--- src/rtl/cache_pkg.sv ---
// Shared constants and FSM encoding for the set controller.
// Optional feature macro: SET_CONTROLLER_WRITEBACK_EN (write-back with dirty eviction).
package cache_pkg;

    localparam int unsigned DEF_NUM_WAYS      = 4;
    localparam int unsigned DEF_COUNTER_WIDTH = 8;
    localparam int unsigned DEF_ADDRESS_WIDTH = 32;
    localparam int unsigned DEF_BLOCK_SIZE    = 32;

    typedef enum logic [2:0] {
        IDLE,
        LOOKUP,
`ifdef SET_CONTROLLER_WRITEBACK_EN
        WRITEBACK,
`endif
        FILL,
        ALLOC,
        RESPOND
    } state_t;

endpackage

--- src/rtl/victim_selector.sv ---
// Replacement choice: first invalid way, else first expired way, else oldest way (ties low).
module victim_selector
    import cache_pkg::*;
#(
    parameter  int unsigned NUM_WAYS      = DEF_NUM_WAYS,
    parameter  int unsigned COUNTER_WIDTH = DEF_COUNTER_WIDTH,
    localparam int unsigned WAY_IDX_W     = $clog2(NUM_WAYS)
) (
    input  logic [NUM_WAYS-1:0]               valid,
    input  logic [NUM_WAYS-1:0]               expired,
    input  logic [NUM_WAYS*COUNTER_WIDTH-1:0] age,
    output logic [WAY_IDX_W-1:0]              index
);

    logic                     inv_found;
    logic                     exp_found;
    logic [WAY_IDX_W-1:0]     inv_idx;
    logic [WAY_IDX_W-1:0]     exp_idx;
    logic [WAY_IDX_W-1:0]     old_idx;
    logic [COUNTER_WIDTH-1:0] old_age;

    // Scan ways once, keeping the lowest-index candidate for each priority class.
    always_comb begin
        inv_found = 1'b0;
        exp_found = 1'b0;
        inv_idx   = '0;
        exp_idx   = '0;
        old_idx   = '0;
        old_age   = age[0 +: COUNTER_WIDTH];
        for (int i = 0; i < int'(NUM_WAYS); i++) begin
            if (!valid[i] && !inv_found) begin
                inv_found = 1'b1;
                inv_idx   = WAY_IDX_W'(i);
            end
            if (expired[i] && !exp_found) begin
                exp_found = 1'b1;
                exp_idx   = WAY_IDX_W'(i);
            end
            if (age[i*COUNTER_WIDTH +: COUNTER_WIDTH] > old_age) begin
                old_age = age[i*COUNTER_WIDTH +: COUNTER_WIDTH];
                old_idx = WAY_IDX_W'(i);
            end
        end
        index = inv_found ? inv_idx : (exp_found ? exp_idx : old_idx);
    end

endmodule

--- src/rtl/set_controller.sv ---
// Single-set cache controller: lookup, victim eviction/fill and response sequencing.
// Optional feature macro: SET_CONTROLLER_WRITEBACK_EN (dirty victims written back);
// without it, misses go straight to FILL and write hits are written through.
module set_controller
    import cache_pkg::*;
#(
    parameter  int unsigned NUM_WAYS      = DEF_NUM_WAYS,
    parameter  int unsigned COUNTER_WIDTH = DEF_COUNTER_WIDTH,
    parameter  int unsigned ADDRESS_WIDTH = DEF_ADDRESS_WIDTH,
    parameter  int unsigned BLOCK_SIZE    = DEF_BLOCK_SIZE,
    localparam int unsigned OFFSET_WIDTH  = $clog2(BLOCK_SIZE),
    localparam int unsigned TAG_WIDTH     = ADDRESS_WIDTH - OFFSET_WIDTH,
    localparam int unsigned WAY_IDX_W     = $clog2(NUM_WAYS)
) (
    input  logic                              clk,
    input  logic                              rst,
    input  logic                              req_valid,
    output logic                              req_ready,
    input  logic [ADDRESS_WIDTH-1:0]          req_addr,
    input  logic                              req_write,
    input  logic [NUM_WAYS-1:0]               way_valid,
    input  logic [NUM_WAYS-1:0]               way_dirty,
    input  logic [NUM_WAYS*TAG_WIDTH-1:0]     way_tag,
    input  logic [NUM_WAYS*COUNTER_WIDTH-1:0] way_age,
    input  logic [NUM_WAYS-1:0]               way_expired,
    output logic [NUM_WAYS-1:0]               way_accessed,
    output logic [COUNTER_WIDTH-1:0]          accessed_age,
    output logic [NUM_WAYS-1:0]               way_allocate,
    output logic [NUM_WAYS-1:0]               way_wen,
    output logic [ADDRESS_WIDTH-1:0]          way_address,
    output logic                              mem_req_valid,
    output logic                              mem_req_write,
    output logic [ADDRESS_WIDTH-1:0]          mem_req_addr,
    input  logic                              mem_ack,
    output logic                              resp_valid,
    output logic                              resp_hit,
    output logic [WAY_IDX_W-1:0]              resp_way
);

    state_t                   state;
    state_t                   state_nxt;
    logic [ADDRESS_WIDTH-1:0] addr_q;
    logic                     write_q;
    logic [WAY_IDX_W-1:0]     victim_q;
    logic                     resp_hit_q;
    logic [WAY_IDX_W-1:0]     resp_way_q;

    logic                     hit;
    logic [WAY_IDX_W-1:0]     hit_idx;
    logic [WAY_IDX_W-1:0]     victim_idx;
    logic [WAY_IDX_W-1:0]     sel_idx;
    logic [COUNTER_WIDTH-1:0] sel_age;
    logic [TAG_WIDTH-1:0]     req_tag;

    assign req_tag     = addr_q[ADDRESS_WIDTH-1:OFFSET_WIDTH];
    assign way_address = addr_q;

`ifdef SET_CONTROLLER_WRITEBACK_EN
    logic [TAG_WIDTH-1:0] victim_tag;
    logic [TAG_WIDTH-1:0] victim_tag_q;

    // Tag of the chosen victim, captured so the write-back address is stable.
    always_comb begin
        victim_tag = '0;
        for (int i = 0; i < int'(NUM_WAYS); i++) begin
            if (WAY_IDX_W'(i) == victim_idx) victim_tag = way_tag[i*TAG_WIDTH +: TAG_WIDTH];
        end
    end

    // Victim tag register.
    always_ff @(posedge clk or posedge rst) begin
        if (rst)                  victim_tag_q <= '0;
        else if (state == LOOKUP) victim_tag_q <= victim_tag;
    end
`else
    logic unused_dirty;
    assign unused_dirty = ^way_dirty;
`endif

    // Tag match against the latched request; the lowest matching way wins.
    always_comb begin
        hit     = 1'b0;
        hit_idx = '0;
        for (int i = 0; i < int'(NUM_WAYS); i++) begin
            if (!hit && way_valid[i] && (way_tag[i*TAG_WIDTH +: TAG_WIDTH] == req_tag)) begin
                hit     = 1'b1;
                hit_idx = WAY_IDX_W'(i);
            end
        end
    end

    // Age of the way being touched: the hit way in LOOKUP, the victim in ALLOC.
    always_comb begin
        sel_idx = (state == ALLOC) ? victim_q : hit_idx;
        sel_age = '0;
        for (int i = 0; i < int'(NUM_WAYS); i++) begin
            if (WAY_IDX_W'(i) == sel_idx) sel_age = way_age[i*COUNTER_WIDTH +: COUNTER_WIDTH];
        end
    end

    victim_selector #(
        .NUM_WAYS      (NUM_WAYS),
        .COUNTER_WIDTH (COUNTER_WIDTH)
    ) u_victim (
        .valid   (way_valid),
        .expired (way_expired),
        .age     (way_age),
        .index   (victim_idx)
    );

    // State register.
    always_ff @(posedge clk or posedge rst) begin
        if (rst) state <= IDLE;
        else     state <= state_nxt;
    end

    // Request and lookup-result registers.
    always_ff @(posedge clk or posedge rst) begin
        if (rst) begin
            addr_q     <= '0;
            write_q    <= 1'b0;
            victim_q   <= '0;
            resp_hit_q <= 1'b0;
            resp_way_q <= '0;
        end else if (state == IDLE && req_valid) begin
            addr_q  <= req_addr;
            write_q <= req_write;
        end else if (state == LOOKUP) begin
            victim_q   <= victim_idx;
            resp_hit_q <= hit;
            resp_way_q <= hit ? hit_idx : victim_idx;
        end
    end

    // Next-state and per-state output decode.
    always_comb begin
        state_nxt     = state;
        req_ready     = 1'b0;
        way_accessed  = '0;
        accessed_age  = '0;
        way_allocate  = '0;
        way_wen       = '0;
        mem_req_valid = 1'b0;
        mem_req_write = 1'b0;
        mem_req_addr  = '0;
        resp_valid    = 1'b0;
        resp_hit      = 1'b0;
        resp_way      = '0;
        case (state)
            IDLE: begin
                req_ready = 1'b1;
                if (req_valid) state_nxt = LOOKUP;
            end
            LOOKUP: begin
                if (hit) begin
                    way_accessed = NUM_WAYS'(1) << hit_idx;
                    accessed_age = sel_age;
                    if (write_q) way_wen = NUM_WAYS'(1) << hit_idx;
`ifndef SET_CONTROLLER_WRITEBACK_EN
                    if (write_q) begin
                        mem_req_valid = 1'b1;
                        mem_req_write = 1'b1;
                        mem_req_addr  = {req_tag, OFFSET_WIDTH'(0)};
                    end
`endif
                    state_nxt = RESPOND;
                end else begin
`ifdef SET_CONTROLLER_WRITEBACK_EN
                    if (way_valid[victim_idx] && way_dirty[victim_idx]) state_nxt = WRITEBACK;
                    else                                                  state_nxt = FILL;
`else
                    state_nxt = FILL;
`endif
                end
            end
`ifdef SET_CONTROLLER_WRITEBACK_EN
            WRITEBACK: begin
                mem_req_valid = 1'b1;
                mem_req_write = 1'b1;
                mem_req_addr  = {victim_tag_q, OFFSET_WIDTH'(0)};
                if (mem_ack) state_nxt = FILL;
            end
`endif
            FILL: begin
                mem_req_valid = 1'b1;
                mem_req_addr  = {req_tag, OFFSET_WIDTH'(0)};
                if (mem_ack) state_nxt = ALLOC;
            end
            ALLOC: begin
                way_allocate = NUM_WAYS'(1) << victim_q;
                way_accessed = NUM_WAYS'(1) << victim_q;
                if (write_q) way_wen = NUM_WAYS'(1) << victim_q;
                accessed_age = sel_age;
                state_nxt    = RESPOND;
            end
            RESPOND: begin
                resp_valid = 1'b1;
                resp_hit   = resp_hit_q;
                resp_way   = resp_way_q;
                state_nxt  = IDLE;
            end
            default: state_nxt = IDLE;
        endcase
    end

endmodule

--- config.mk ---
export PLATFORM = ihp-sg13g2
export DESIGN_NAME = set_controller
export DESIGN_NICKNAME = d
export VERILOG_FILES = /design/src/rtl/cache_pkg.sv /design/src/rtl/victim_selector.sv /design/src/rtl/set_controller.sv
export SDC_FILE = /design/constraint.sdc
export NUM_CORES = 1
export LEC_CHECK = 0
export BUFFER_PORTS_ARGS = -buffer_cell sg13g2_buf_2
export CAP_MARGIN = 40
export CORE_MARGIN = 18
export CORE_UTILIZATION = 45
export CTS_CLUSTER_SIZE = 6
export DETAILED_ROUTE_END_ITERATION = 7
export PLACE_DENSITY = 0.75
export SETUP_SLACK_MARGIN = 0.3
export SLEW_MARGIN = 20
export SYNTH_ARGS = -nofsm -noshare
export SYNTH_HDL_FRONTEND = slang
export SYNTH_HIERARCHICAL = 1
export SYNTH_SLANG_ARGS = --single-unit
--- constraint.sdc ---
create_clock -name clk -period 2.6 [get_ports clk]
set_input_delay 0.26 -clock clk [delete_from_list [all_inputs] [get_ports clk]]
set_output_delay 0.26 -clock clk [all_outputs]
set_load 0.02 [all_outputs]
Word-level counts from Yosys, hierarchy flattened

Index checks and enable logic that the tools add are counted.

Flip-flop bits (word level): 41
Logic and storage cells: 112

Magnitude comparators: 3
Eq/ne operators: 13
Shift-type cells: 2
Mux-type cells: 58
Bitwise gates (word level): 1
Reductions and logical operators: 29

Operator list:

| kind                                                                   | number |
|---|---|
| 27-bit equality test                                                   | 4 |
| 32-bit two-way mux                                                     | 2 |
| 32-bit one-hot mux with 2 select lines                                 | 1 |
| 8-bit two-way mux                                                      | 7 |
| 2-bit two-way mux                                                      | 13 |
| 8-bit > comparator                                                     | 3 |
| 1-bit two-way mux                                                      | 22 |
| 4-bit two-way mux                                                      | 5 |
| 4-bit one-hot mux with 2 select lines                                  | 2 |
| 8-bit one-hot mux with 2 select lines                                  | 1 |
| 1-bit logical AND                                                      | 14 |
| 3-bit one-hot mux with 4 select lines                                  | 1 |
| 1-bit zero test                                                        | 11 |
| 3-bit two-way mux                                                      | 3 |
| 1-bit by 2-bit << shifter with 4-bit output (first input constant)     | 2 |
| 3-bit by 2-bit equality test with 1-bit output (second input constant) | 2 |
| 2-bit equality test (first input constant)                             | 2 |
| 2-bit != test (second input constant)                                  | 2 |
| 2-bit AND reduction                                                    | 2 |
| 3-bit by 1-bit equality test with 1-bit output (second input constant) | 1 |
| 3-bit equality test (second input constant)                            | 1 |
| 3-bit zero test                                                        | 1 |
| 1-bit by 2-bit equality test with 1-bit output (first input constant)  | 1 |
| 2-bit zero test                                                        | 1 |
| other kinds (2)                                                        | 2 |

Logic depth before layout (Yosys ltp)

Gate-level depths: netlist of run 1.

Word-level depth: 23
Mapped depth: 21
Gate-level depth less buffers: 17

By module

Netlist of run 1, hierarchy kept.

By module, submodules not included:

| module          | times used | cells an instance | area each (um^2) | seq. area each (um^2) |
|---|---|---|---|---|
| set_controller  | 1          | 408               | 6822.1           | 2008.5 |
| victim_selector | 1          | 219               | 2200.8           | 0.0 |

Worst setup path after synthesis of run 1

Ideal clock, no wire load.

Kind: input port to flip-flop
Start: input port way_age[13]
End: register resp_way_q[0]
Setup time: 0.130 ns
Data arrival time: 2.428 ns
Required time: 2.470 ns
Slack: 0.043 ns
Cell stages on the path: 20
Path buffers: 3
Cells stage by stage: xor2_1 > nor4_2 > and2_1 > a221oi_1 > buf_4 > or4_1 > a21o_1 > or4_1 > buf_4 > and2_1 > buf_4 > mux2_2 > nor4_1 > a221oi_1 > o21ai_1 > a221oi_1 > inv_1 > a22oi_1 > o21ai_1 > o21ai_1

Word-level cells in the longest chain between the ends: 9
Elaborated cells between the ends (all ways): 11
Classes of those cells: order compare: 3; mux: 8

Ends and longest elaborated chain:

| element                          | RTL line              | text |
|---|---|---|
| from (decl)                      | set_controller.sv:24  | `input logic [NUM_WAYS*COUNTER_WIDTH-1:0] way_age,` |
| 8-bit > comparator               | victim_selector.sv:39 | `if (age[i*COUNTER_WIDTH +: COUNTER_WIDTH] > old_age) begin` |
| 8-bit two-way mux                | victim_selector.sv:39 |  |
| 8-bit > comparator               | victim_selector.sv:39 |  |
| 8-bit two-way mux                | victim_selector.sv:39 |  |
| 8-bit > comparator               | victim_selector.sv:39 |  |
| 2-bit two-way mux *              | victim_selector.sv:39 |  |
| 2-bit two-way mux * (2 in a row) | victim_selector.sv:44 | `index = inv_found ? inv_idx : (exp_found ? exp_idx : old_idx);` |
| net victim_idx[0]                | set_controller.sv:50  | `logic [WAY_IDX_W-1:0] victim_idx;` |
| 2-bit two-way mux *              | set_controller.sv:131 | `resp_way_q <= hit ? hit_idx : victim_idx;` |
| to (signal assigned)             | set_controller.sv:131 |  |
| to (decl)                        | set_controller.sv:46  | `logic [WAY_IDX_W-1:0] resp_way_q;` |

Mark *: on every way through the listed nets, which the timed path passes. The rest lies on a longest branch.
A chain may end at the register's enable or synchronous reset.

Final worst setup path of run 1

Start: input port way_age[8]
End: register resp_way_q[0]

Same word-level chain as after synthesis.

==> run_results.csv, run 1 <==
group,metric,value,unit
run_status,run_status,"complete, but fails checks",
run_status,failed_checks,"setup timing",
critical_path,critical_path.startpoint_type,"primary input",
clock_tree,cts.htree.levels,3,
sta,rsz0062_at_grt,"yes",
critical_path,end_kind,"flop",
synth,synthesis.area_per_instance,14.39,um^2
synth,yosys_warnings,4,
critical_path,required_time_at_the_worst_slack_endpoint,2.63,ns
finish,post_route_cells_drive_above_1_share,0.3628,
detailed_routing,detail_route.drc_violations,0,
sta,final_critical_path_setup_slack,-0.06425,ns
detailed_routing,viasPerCell,5.852,
placed_design,detailedPlace.worstSlack,-0.2225,ns
detailed_routing,route.final.wire_length,29220,um
sta,setup_viol_count_final,1,
die,row_count,37,
die,floorplan.initialDensity,0.4572,
global_routing,grt_antenna_before_repair,0,
synth,synth_seq_cells,41,
global_routing,grt_start_max_net_pins,9,
clock_tree,cts.sink_count,41,
finish,most-common-layout-cells,"sg13g2_buf_2, sg13g2_buf_1, sg13g2_xnor2_1",
detailed_routing,dr_total_vias,5758,
die,dieArea,31540,um^2
placed_design,hpwl,23890,um
global_routing,first_pass_grt_wire_length,40690,um
hold_path,min-delay-path-class,"in2reg",
sta,fanout_violations,0,
synth,yosysSeqAreaShare,0.2226,
die,io_pins,280,
clock_tree,cts-root-buf,"sg13g2_buf_8",
placed_design,port-buffer-count,270,
detailed_routing,ant_nets,0,
clock_tree,cts-buffers-inserted,9,
placed_design,routabilityCongestion,0.6283,
power,power.leakage,544.4,nW
finish,mostFrequentLayoutCell,"sg13g2_buf_2",
die,die_width,177.6,um
finish,nNetsFinal,1168,
detailed_routing,drt_iter0_markers,439,
sta,min_period_over_period,1.025,
detailed_routing,post_drt_wl_per_cell,29.69,um
die,design.core.area,19740,um^2
critical_path,crit_path_max_fanout,4,
global_routing,grt_pass1_vias,5691,
flow_run,drv.max_cap_violation_count,0,
die,die_height,177.6,um
global_routing,global_route.overflow_total,0,
clock_tree,cts_buffer_depth,2,
global_routing,gr-usage-all-layers,0.1174,
finish,antennaDiodeCount,0,
clock_tree,cts_tree,"built",
synth,synthesis.area,9023,um^2
clock_tree,clk-insertion-delay-late,0.17,ns
critical_path,timing_worst_setup_path_type,"in2reg",
sta,max_freq,375.3,MHz
critical_path,critPathArrivalTime,2.69,ns
finish,areaGrowthSynthToFinish,37.40,%
power,power_per_cell_area,354.5,nW/um^2
die,tapcell_count,0,
clock_tree,clk_pin_slew,0.03,ns
sta,tns,-0.06425,ns
synth,post_synth_inst_count,627,
detailed_routing,drtPass1Iterations,4,
sta,worst_slew_margin_rel,0.8904,
sta,post-route-min-period,2.664,ns
power,ir_drop,0.006398,V
sta,tightestPinTransition,0.2749,ns
sta,finalHoldViolCount,0,
sta,worst_clock_skew,0.004707,ns
synth,synth_cell_types,37,
sta,slew_viol_final,0,
==> per-layer routing <==
layer | vias up | wire length, um | global-route usage
Metal2 | 2642 | 14760 | 0.2797
Metal3 | 231 | 13330 | 0.1976
Metal5 | - | 39 | 0
Metal1 | 2879 | - | -
Metal4 | 6 | 1093 | 0.001008
==> stage by stage <==
| stage | utilization | hold slack, ns | area (um^2) | cells | total power [mW] |
|---|---|---|---|---|---|
| global placement | 0.5739 | 0.2850 | 11330 | 935 | 3.717 |
| global route | 0.6281 | 0.2569 | 12400 | 984 | 4.614 |
| finish | 0.6281 | 0.2778 | 12400 | 984 | 4.395 |
| floorplan | - | 0.2616 | 9052 | 631 | 3.269 |
| detailed placement | 0.5739 | 0.3006 | 11330 | 935 | 3.743 |
| CTS | 0.6043 | 0.2626 | 11930 | 963 | 4.260 |
==> logic make-up after synthesis <==
| family | after synthesis | share of synthesized area |
|---|---|---|
| flip-flops | 41 | 0.2226 |
| AND/OR/NAND/NOR | 224 | 0.2451 |
| multiplexers | 54 | 0.1092 |
| buffers and inverters | 83 | 0.1116 |
| XOR/XNOR | 117 | 0.1882 |
| other | 1 | 0.0008044 |
| AO/OA/AOI/OAI | 107 | 0.1224 |
==> state kept, by name, indices dropped and copies added, names as in the netlist <==
register	flops
state	3
write_q	1
way_address	32
resp_hit_q	1
resp_way_q	2
victim_q	2
==> layout make-up <==
type / count / area (um^2)
flip-flops and latches: 41 / 2054
repair buffers: 393 / 3827
tie cells: 5 / 36.29
fillers: 1094 / 7339
clock inverters: 7 / 38.10
multi-input cells: 502 / 6084
inverters: 27 / 147.0
clock buffers: 9 / 212.3
==> power breakdown <==
group          total, mW  switching [mW]  internal (mW)
logic               2.23            1.08           1.16
registers           1.72           0.410           1.31
clock network      0.443           0.180          0.263
==> critical path: stages <==
cell and delay (ns):
sg13g2_buf_16 0.06, sg13g2_nand3b_1 0.12, sg13g2_nand3_1 0.06, sg13g2_nand3_1 0.10, sg13g2_a221oi_1 0.25, sg13g2_buf_1 0.13
sg13g2_mux2_2 0.18, sg13g2_and4_1 0.10, sg13g2_or4_1 0.25, sg13g2_buf_2 0.11, sg13g2_a221oi_1 0.13, sg13g2_nand3b_1 0.13
sg13g2_nor4_2 0.06, sg13g2_a221oi_1 0.15, sg13g2_o21ai_1 0.10, sg13g2_a221oi_1 0.15, sg13g2_inv_1 0.06, sg13g2_a22oi_1 0.08
sg13g2_o21ai_1 0.08, sg13g2_o21ai_1 0.12
==> worst paths after layout <==
check | from | endpoint | slack (ns) | cells after the start
max | way_age[8] | resp_way_q[0]$_DFFE_PP0P_ | -0.06 | 20
min | req_addr[10] | way_address[10]$_DFFE_PP0P_ | 0.28 | 2
max reg2reg | way_address[9]$_DFFE_PP0P_ | resp_hit_q$_DFFE_PP0P_ | 1.06 | 9
min reg2reg | state[2]$_DFFE_PP0P_ | state[1]$_DFFE_PP0P_ | 0.31 | 1
max in group asynchronous | rst | victim_q[0]$_DFFE_PP0P_ | 1.63 | 4
min in group asynchronous | rst | way_address[21]$_DFFE_PP0P_ | 0.41 | 2
==> cell usage after synthesis <==
cell type        instances  share of area
sg13g2_xnor2_1          87           0.14
sg13g2_mux2_1           51           0.10
sg13g2_and2_1           46          0.046
sg13g2_o21ai_1          43          0.043
sg13g2_dfrbpq_1         41           0.22
sg13g2_nand2_1          34          0.027
sg13g2_a21oi_1          31          0.031
sg13g2_xor2_1           30          0.048
sg13g2_inv_1            27          0.016
sg13g2_nand4_1          24          0.029
sg13g2_nor2_1           19          0.015
sg13g2_buf_4            18          0.029
sg13g2_buf_8            17          0.044
sg13g2_buf_1            16          0.013
sg13g2_a21o_1           15          0.021
sg13g2_nand2b_1         15          0.015
sg13g2_a221oi_1         13          0.021
sg13g2_nand3b_1         13          0.018
sg13g2_nor2b_1          12          0.012
sg13g2_nor3_1           11          0.011
sg13g2_nand3_1          10          0.010
sg13g2_nor4_1            9          0.011
sg13g2_or2_1             9         0.0090
sg13g2_nor4_2            8          0.019
sg13g2_a22oi_1           5         0.0060
sg13g2_buf_2             4         0.0040
sg13g2_and3_1            3         0.0042
sg13g2_mux2_2            3         0.0066
sg13g2_or4_1             3         0.0048
sg13g2_and4_1            2         0.0032
sg13g2_or3_1             2         0.0028
sg13g2_and4_2            1         0.0018
sg13g2_buf_16            1         0.0050
sg13g2_nand2_2           1         0.0012
sg13g2_nand2b_2          1         0.0016
sg13g2_nor3_2            1         0.0018
sg13g2_tielo             1        0.00080
==> what timing repair did <==
action,in CTS,in global routing
hold buffers,0,0
endpoints found under the setup margin,40,39
resized for setup,41,36
setup buffers,12,21
pin swaps,23,21
hold endpoints to repair,0,0
No activity file was read; power rests on OpenSTA's default activity.
==> run 2, diff against run 1 <==
--- a/config.mk
+++ b/config.mk
@@ -5,13 +5,14 @@
 export SDC_FILE = /design/constraint.sdc
 export NUM_CORES = 1
 export LEC_CHECK = 0
-export BUFFER_PORTS_ARGS = -buffer_cell sg13g2_buf_2
+export ABC_AREA = 1
+export BUFFER_PORTS_ARGS = -buffer_cell sg13g2_buf_4
 export CAP_MARGIN = 40
 export CORE_MARGIN = 18
-export CORE_UTILIZATION = 45
+export CORE_UTILIZATION = 49
 export CTS_CLUSTER_SIZE = 6
 export DETAILED_ROUTE_END_ITERATION = 7
-export PLACE_DENSITY = 0.75
+export PLACE_DENSITY = 0.76
 export SETUP_SLACK_MARGIN = 0.3
 export SLEW_MARGIN = 20
 export SYNTH_ARGS = -nofsm -noshare
==> run_results.csv, run 2 <==
group,metric,value,unit
sta,finalHoldViolCount,0,
power,finalPower,5.942,mW
placed_design,dpl_cell_area,15990,um^2
sta,worst_clock_skew,0.003978,ns
finish,layout.cell_area.non_filler,17250,um^2
finish,antennaDiodeCount,0,
sta,slew_viol_final,0,
clock_tree,cts.sink_count,41,
critical_path,ff_to_ff_end,"resp_way_q[0]$_DFFE_PP0P_",
critical_path,required_time_at_the_worst_slack_endpoint,2.65,ns
clock_tree,clk-insertion-delay-late,0.18,ns
synth,post_synth_inst_count,1197,
clock_tree,cts_buffer_depth,2,
power,power.leakage,564.9,nW
placed_design,routabilityCongestion,0.6090,
clock_tree,cts-buffers-inserted,9,
die,die_height,194.0,um
critical_path,critPathArrivalTime,2.65,ns
finish,most-common-layout-cells,"sg13g2_nand2_1, sg13g2_buf_4, sg13g2_nor2_1",
synth,synth_cell_types,31,
placed_design,hpwl,35260,um
detailed_routing,post_drt_wl_per_cell,26.01,um
sta,post-route-min-period,2.598,ns
critical_path,r2r_slack,1.06,ns
global_routing,grt_antenna_before_repair,0,
finish,nNetsFinal,1795,
power,switching_power,2.716,mW
critical_path,rr_startpoint,"way_address[23]$_DFFE_PP0P_",
power,cellInternalPower,3.226,mW
flow_run,drv.max_cap_violation_count,0,
clock_tree,cts_tree,"built",
global_routing,gr-usage-all-layers,0.1442,
die,io_pins,280,
synth,netlist.area_leader.share,0.1726,
hold_path,min_delay_path_depth,3,
sta,min_period_over_period,0.9994,
finish,mostFrequentLayoutCell,"sg13g2_nand2_1",
synth,synth_top_area_cells,"sg13g2_nand2_1, sg13g2_dfrbpq_1, sg13g2_nor2_1",
die,dieArea,37650,um^2
synth,yosys_warnings,4,
sta,rsz0062_at_grt,"yes",
die,die_width,194.0,um
synth,synth_seq_cells,41,
synth,post-synth-top-area-cell,"sg13g2_nand2_1",
global_routing,first_pass_grt_wire_length,59980,um
finish,layout.core_utilization,0.7069,
critical_path,crit_path_max_fanout,6,
synth,synthesis.area,12240,um^2
finish,areaGrowthSynthToFinish,40.97,%
detailed_routing,drt_iter0_markers,772,
sta,setup_viol_count_final,0,
global_routing,grt_start_max_net_pins,9,
placed_design,port-buffer-count,270,
synth,synthesis.area_per_instance,10.22,um^2
die,design.core.area,24400,um^2
placed_design,detailedPlace.worstSlack,-0.1861,ns
detailed_routing,dr_total_vias,8876,
hold_path,hold_path.startpoint,"req_addr[27]",
hold_path,min-delay-path-class,"in2reg",
clock_tree,cts.htree.levels,3,
clock_tree,cts-root-buf,"sg13g2_buf_8",
detailed_routing,viasPerCell,5.510,
detailed_routing,ant_nets,0,
power,power_frac_seq,0.288,
detailed_routing,drtPass1Iterations,5,
power,power.share.clock,0.075,
finish,largest_register_ffs,32,
sta,fanout_violations,0,
detailed_routing,detail_route.drc_violations,0,
die,floorplan.initialDensity,0.5015,
sta,max_freq,384.9,MHz
run_status,run_status,"complete, no violations",
global_routing,grt_pass1_vias,8400,
detailed_routing,route.final.wire_length,41910,um
power,power_frac_comb,0.638,
critical_path,timing_worst_setup_path_type,"in2reg",
synth,synth_top_flop_cell,"sg13g2_dfrbpq_1",
synth,synthMostInstantiatedCell,"sg13g2_nand2_1",
clock_tree,clk_pin_slew,0.03,ns
sta,final_critical_path_setup_slack,0.001609,ns
placed_design,placed_cells,1520,
critical_path,ff2ff_path_depth,14,
finish,layout.cells.non_filler,1611,
power,ir_drop,0.01701,V
global_routing,global_route.overflow_total,0,
hold_path,min_delay_worst_endpoint,"way_address[27]$_DFFE_PP0P_",
synth,yosysSeqAreaShare,0.1641,
power,switching_fraction_of_total_power,0.4570,
clock_tree,postCtsHoldBufs,0,
finish,post_route_cells_drive_above_1_share,0.3191,
synth,synth_common_cells,"sg13g2_nand2_1, sg13g2_nor2_1, sg13g2_inv_1",
die,row_count,41,
critical_path,critical_path.startpoint_type,"primary input",
sta,tightestPinTransition,0.3127,ns
die,tapcell_count,0,
critical_path,end_kind,"flop",
sta,worst_slew_margin_rel,0.8753,
power,power_per_cell_area,344.5,nW/um^2
[run 2: stage by stage]
step	hold slack [ns]	setup TNS, ns
finish	0.2588	0
global route	0.2403	-0.4775
CTS	0.2414	0
detailed placement	0.2912	-0.5826
global placement	0.2892	-0.2952
floorplan	0.2712	0
[run 2: worst max path at each step]
stage,to,cells past startpoint,slack [ns],startpoint
6_report,resp_way_q[1]$_DFFE_PP0P_,28,0.002,way_age[6]
3_5_place_dp,resp_way_q[0]$_DFFE_PP0P_,29,-0.19,way_age[15]
5_1_grt,resp_way_q[1]$_DFFE_PP0P_,32,-0.18,way_age[11]
2_1_floorplan,resp_way_q[1]$_DFFE_PP0P_,29,0.23,way_age[15]
3_3_place_gp,resp_way_q[1]$_DFFE_PP0P_,29,-0.12,way_age[14]
4_1_cts,resp_way_q[1]$_DFFE_PP0P_,31,0.04,way_age[7]
[run 2: logic make-up after synthesis]
| family | count (synthesis) | share of synthesized area |
|---|---|---|
| multiplexers | 6 | 0.008897 |
| flip-flops | 41 | 0.1641 |
| AO/OA/AOI/OAI | 120 | 0.1011 |
| XOR/XNOR | 40 | 0.04745 |
| AND/OR/NAND/NOR | 759 | 0.5015 |
| other | 1 | 0.0005931 |
| buffers and inverters | 230 | 0.1763 |
[run 2: power groups by stage]
| stage | Combinational [mW] | Clock [mW] | Sequential, mW |
|---|---|---|---|
| after global routing | 4.10 | 0.471 | 1.74 |
| final | 3.79 | 0.443 | 1.71 |
| after CTS | 3.38 | 0.445 | 1.77 |
| after floorplan | 2.46 | 0 | 1.52 |
| after global placement | 3.32 | 0 | 1.74 |
| after detailed placement | 3.36 | 0 | 1.75 |
[run 2: per-layer routing]
metal / up-vias / wire length (um) / share of wire / GRT usage
Metal5: - / 102 / 0.0024 / 0
Metal4: 22 / 2898 / 0.069 / 0.008393
Metal3: 395 / 19540 / 0.47 / 0.2475
Metal2: 3971 / 19370 / 0.46 / 0.3299
Metal1: 4488 / - / - / -
[run 2: final cells by class]
| type | count | area [um^2] |
|---|---|---|
| clock buffers | 9 | 212.3 |
| clock inverters | 7 | 38.10 |
| fillers | 1364 | 7151 |
| inverters | 181 | 1217 |
| multi-input cells | 925 | 8208 |
| flip-flops and latches | 41 | 2058 |
| tie cells | 5 | 36.29 |
| repair buffers | 443 | 5479 |
[run 2: critical path: stages]
cell	delay, ns
sg13g2_buf_4	0.07
sg13g2_xnor2_1	0.09
sg13g2_nand3_1	0.13
sg13g2_nor2_2	0.10
sg13g2_nand3_1	0.13
sg13g2_buf_2	0.14
sg13g2_nand3_1	0.07
sg13g2_nand3_1	0.12
sg13g2_buf_1	0.10
sg13g2_a21oi_2	0.06
sg13g2_nand2_2	0.05
sg13g2_nand2_2	0.04
sg13g2_nand2_2	0.08
sg13g2_buf_8	0.10
sg13g2_o21ai_1	0.13
sg13g2_nor2_2	0.07
sg13g2_nor2_2	0.06
sg13g2_nand2_2	0.06
sg13g2_nor2_2	0.08
sg13g2_nand2_2	0.07
sg13g2_nand2_2	0.04
sg13g2_nand2_2	0.05
sg13g2_nand2_1	0.03
sg13g2_nand3_1	0.15
sg13g2_a21oi_2	0.13
sg13g2_nor2b_2	0.13
sg13g2_nor3_2	0.03
sg13g2_a21oi_1	0.07
[run 2: timing repair]
action	CTS	global route
setup buffers	10	65
setup endpoints to repair	26	36
gates resized for setup	34	63
pin swaps	25	33
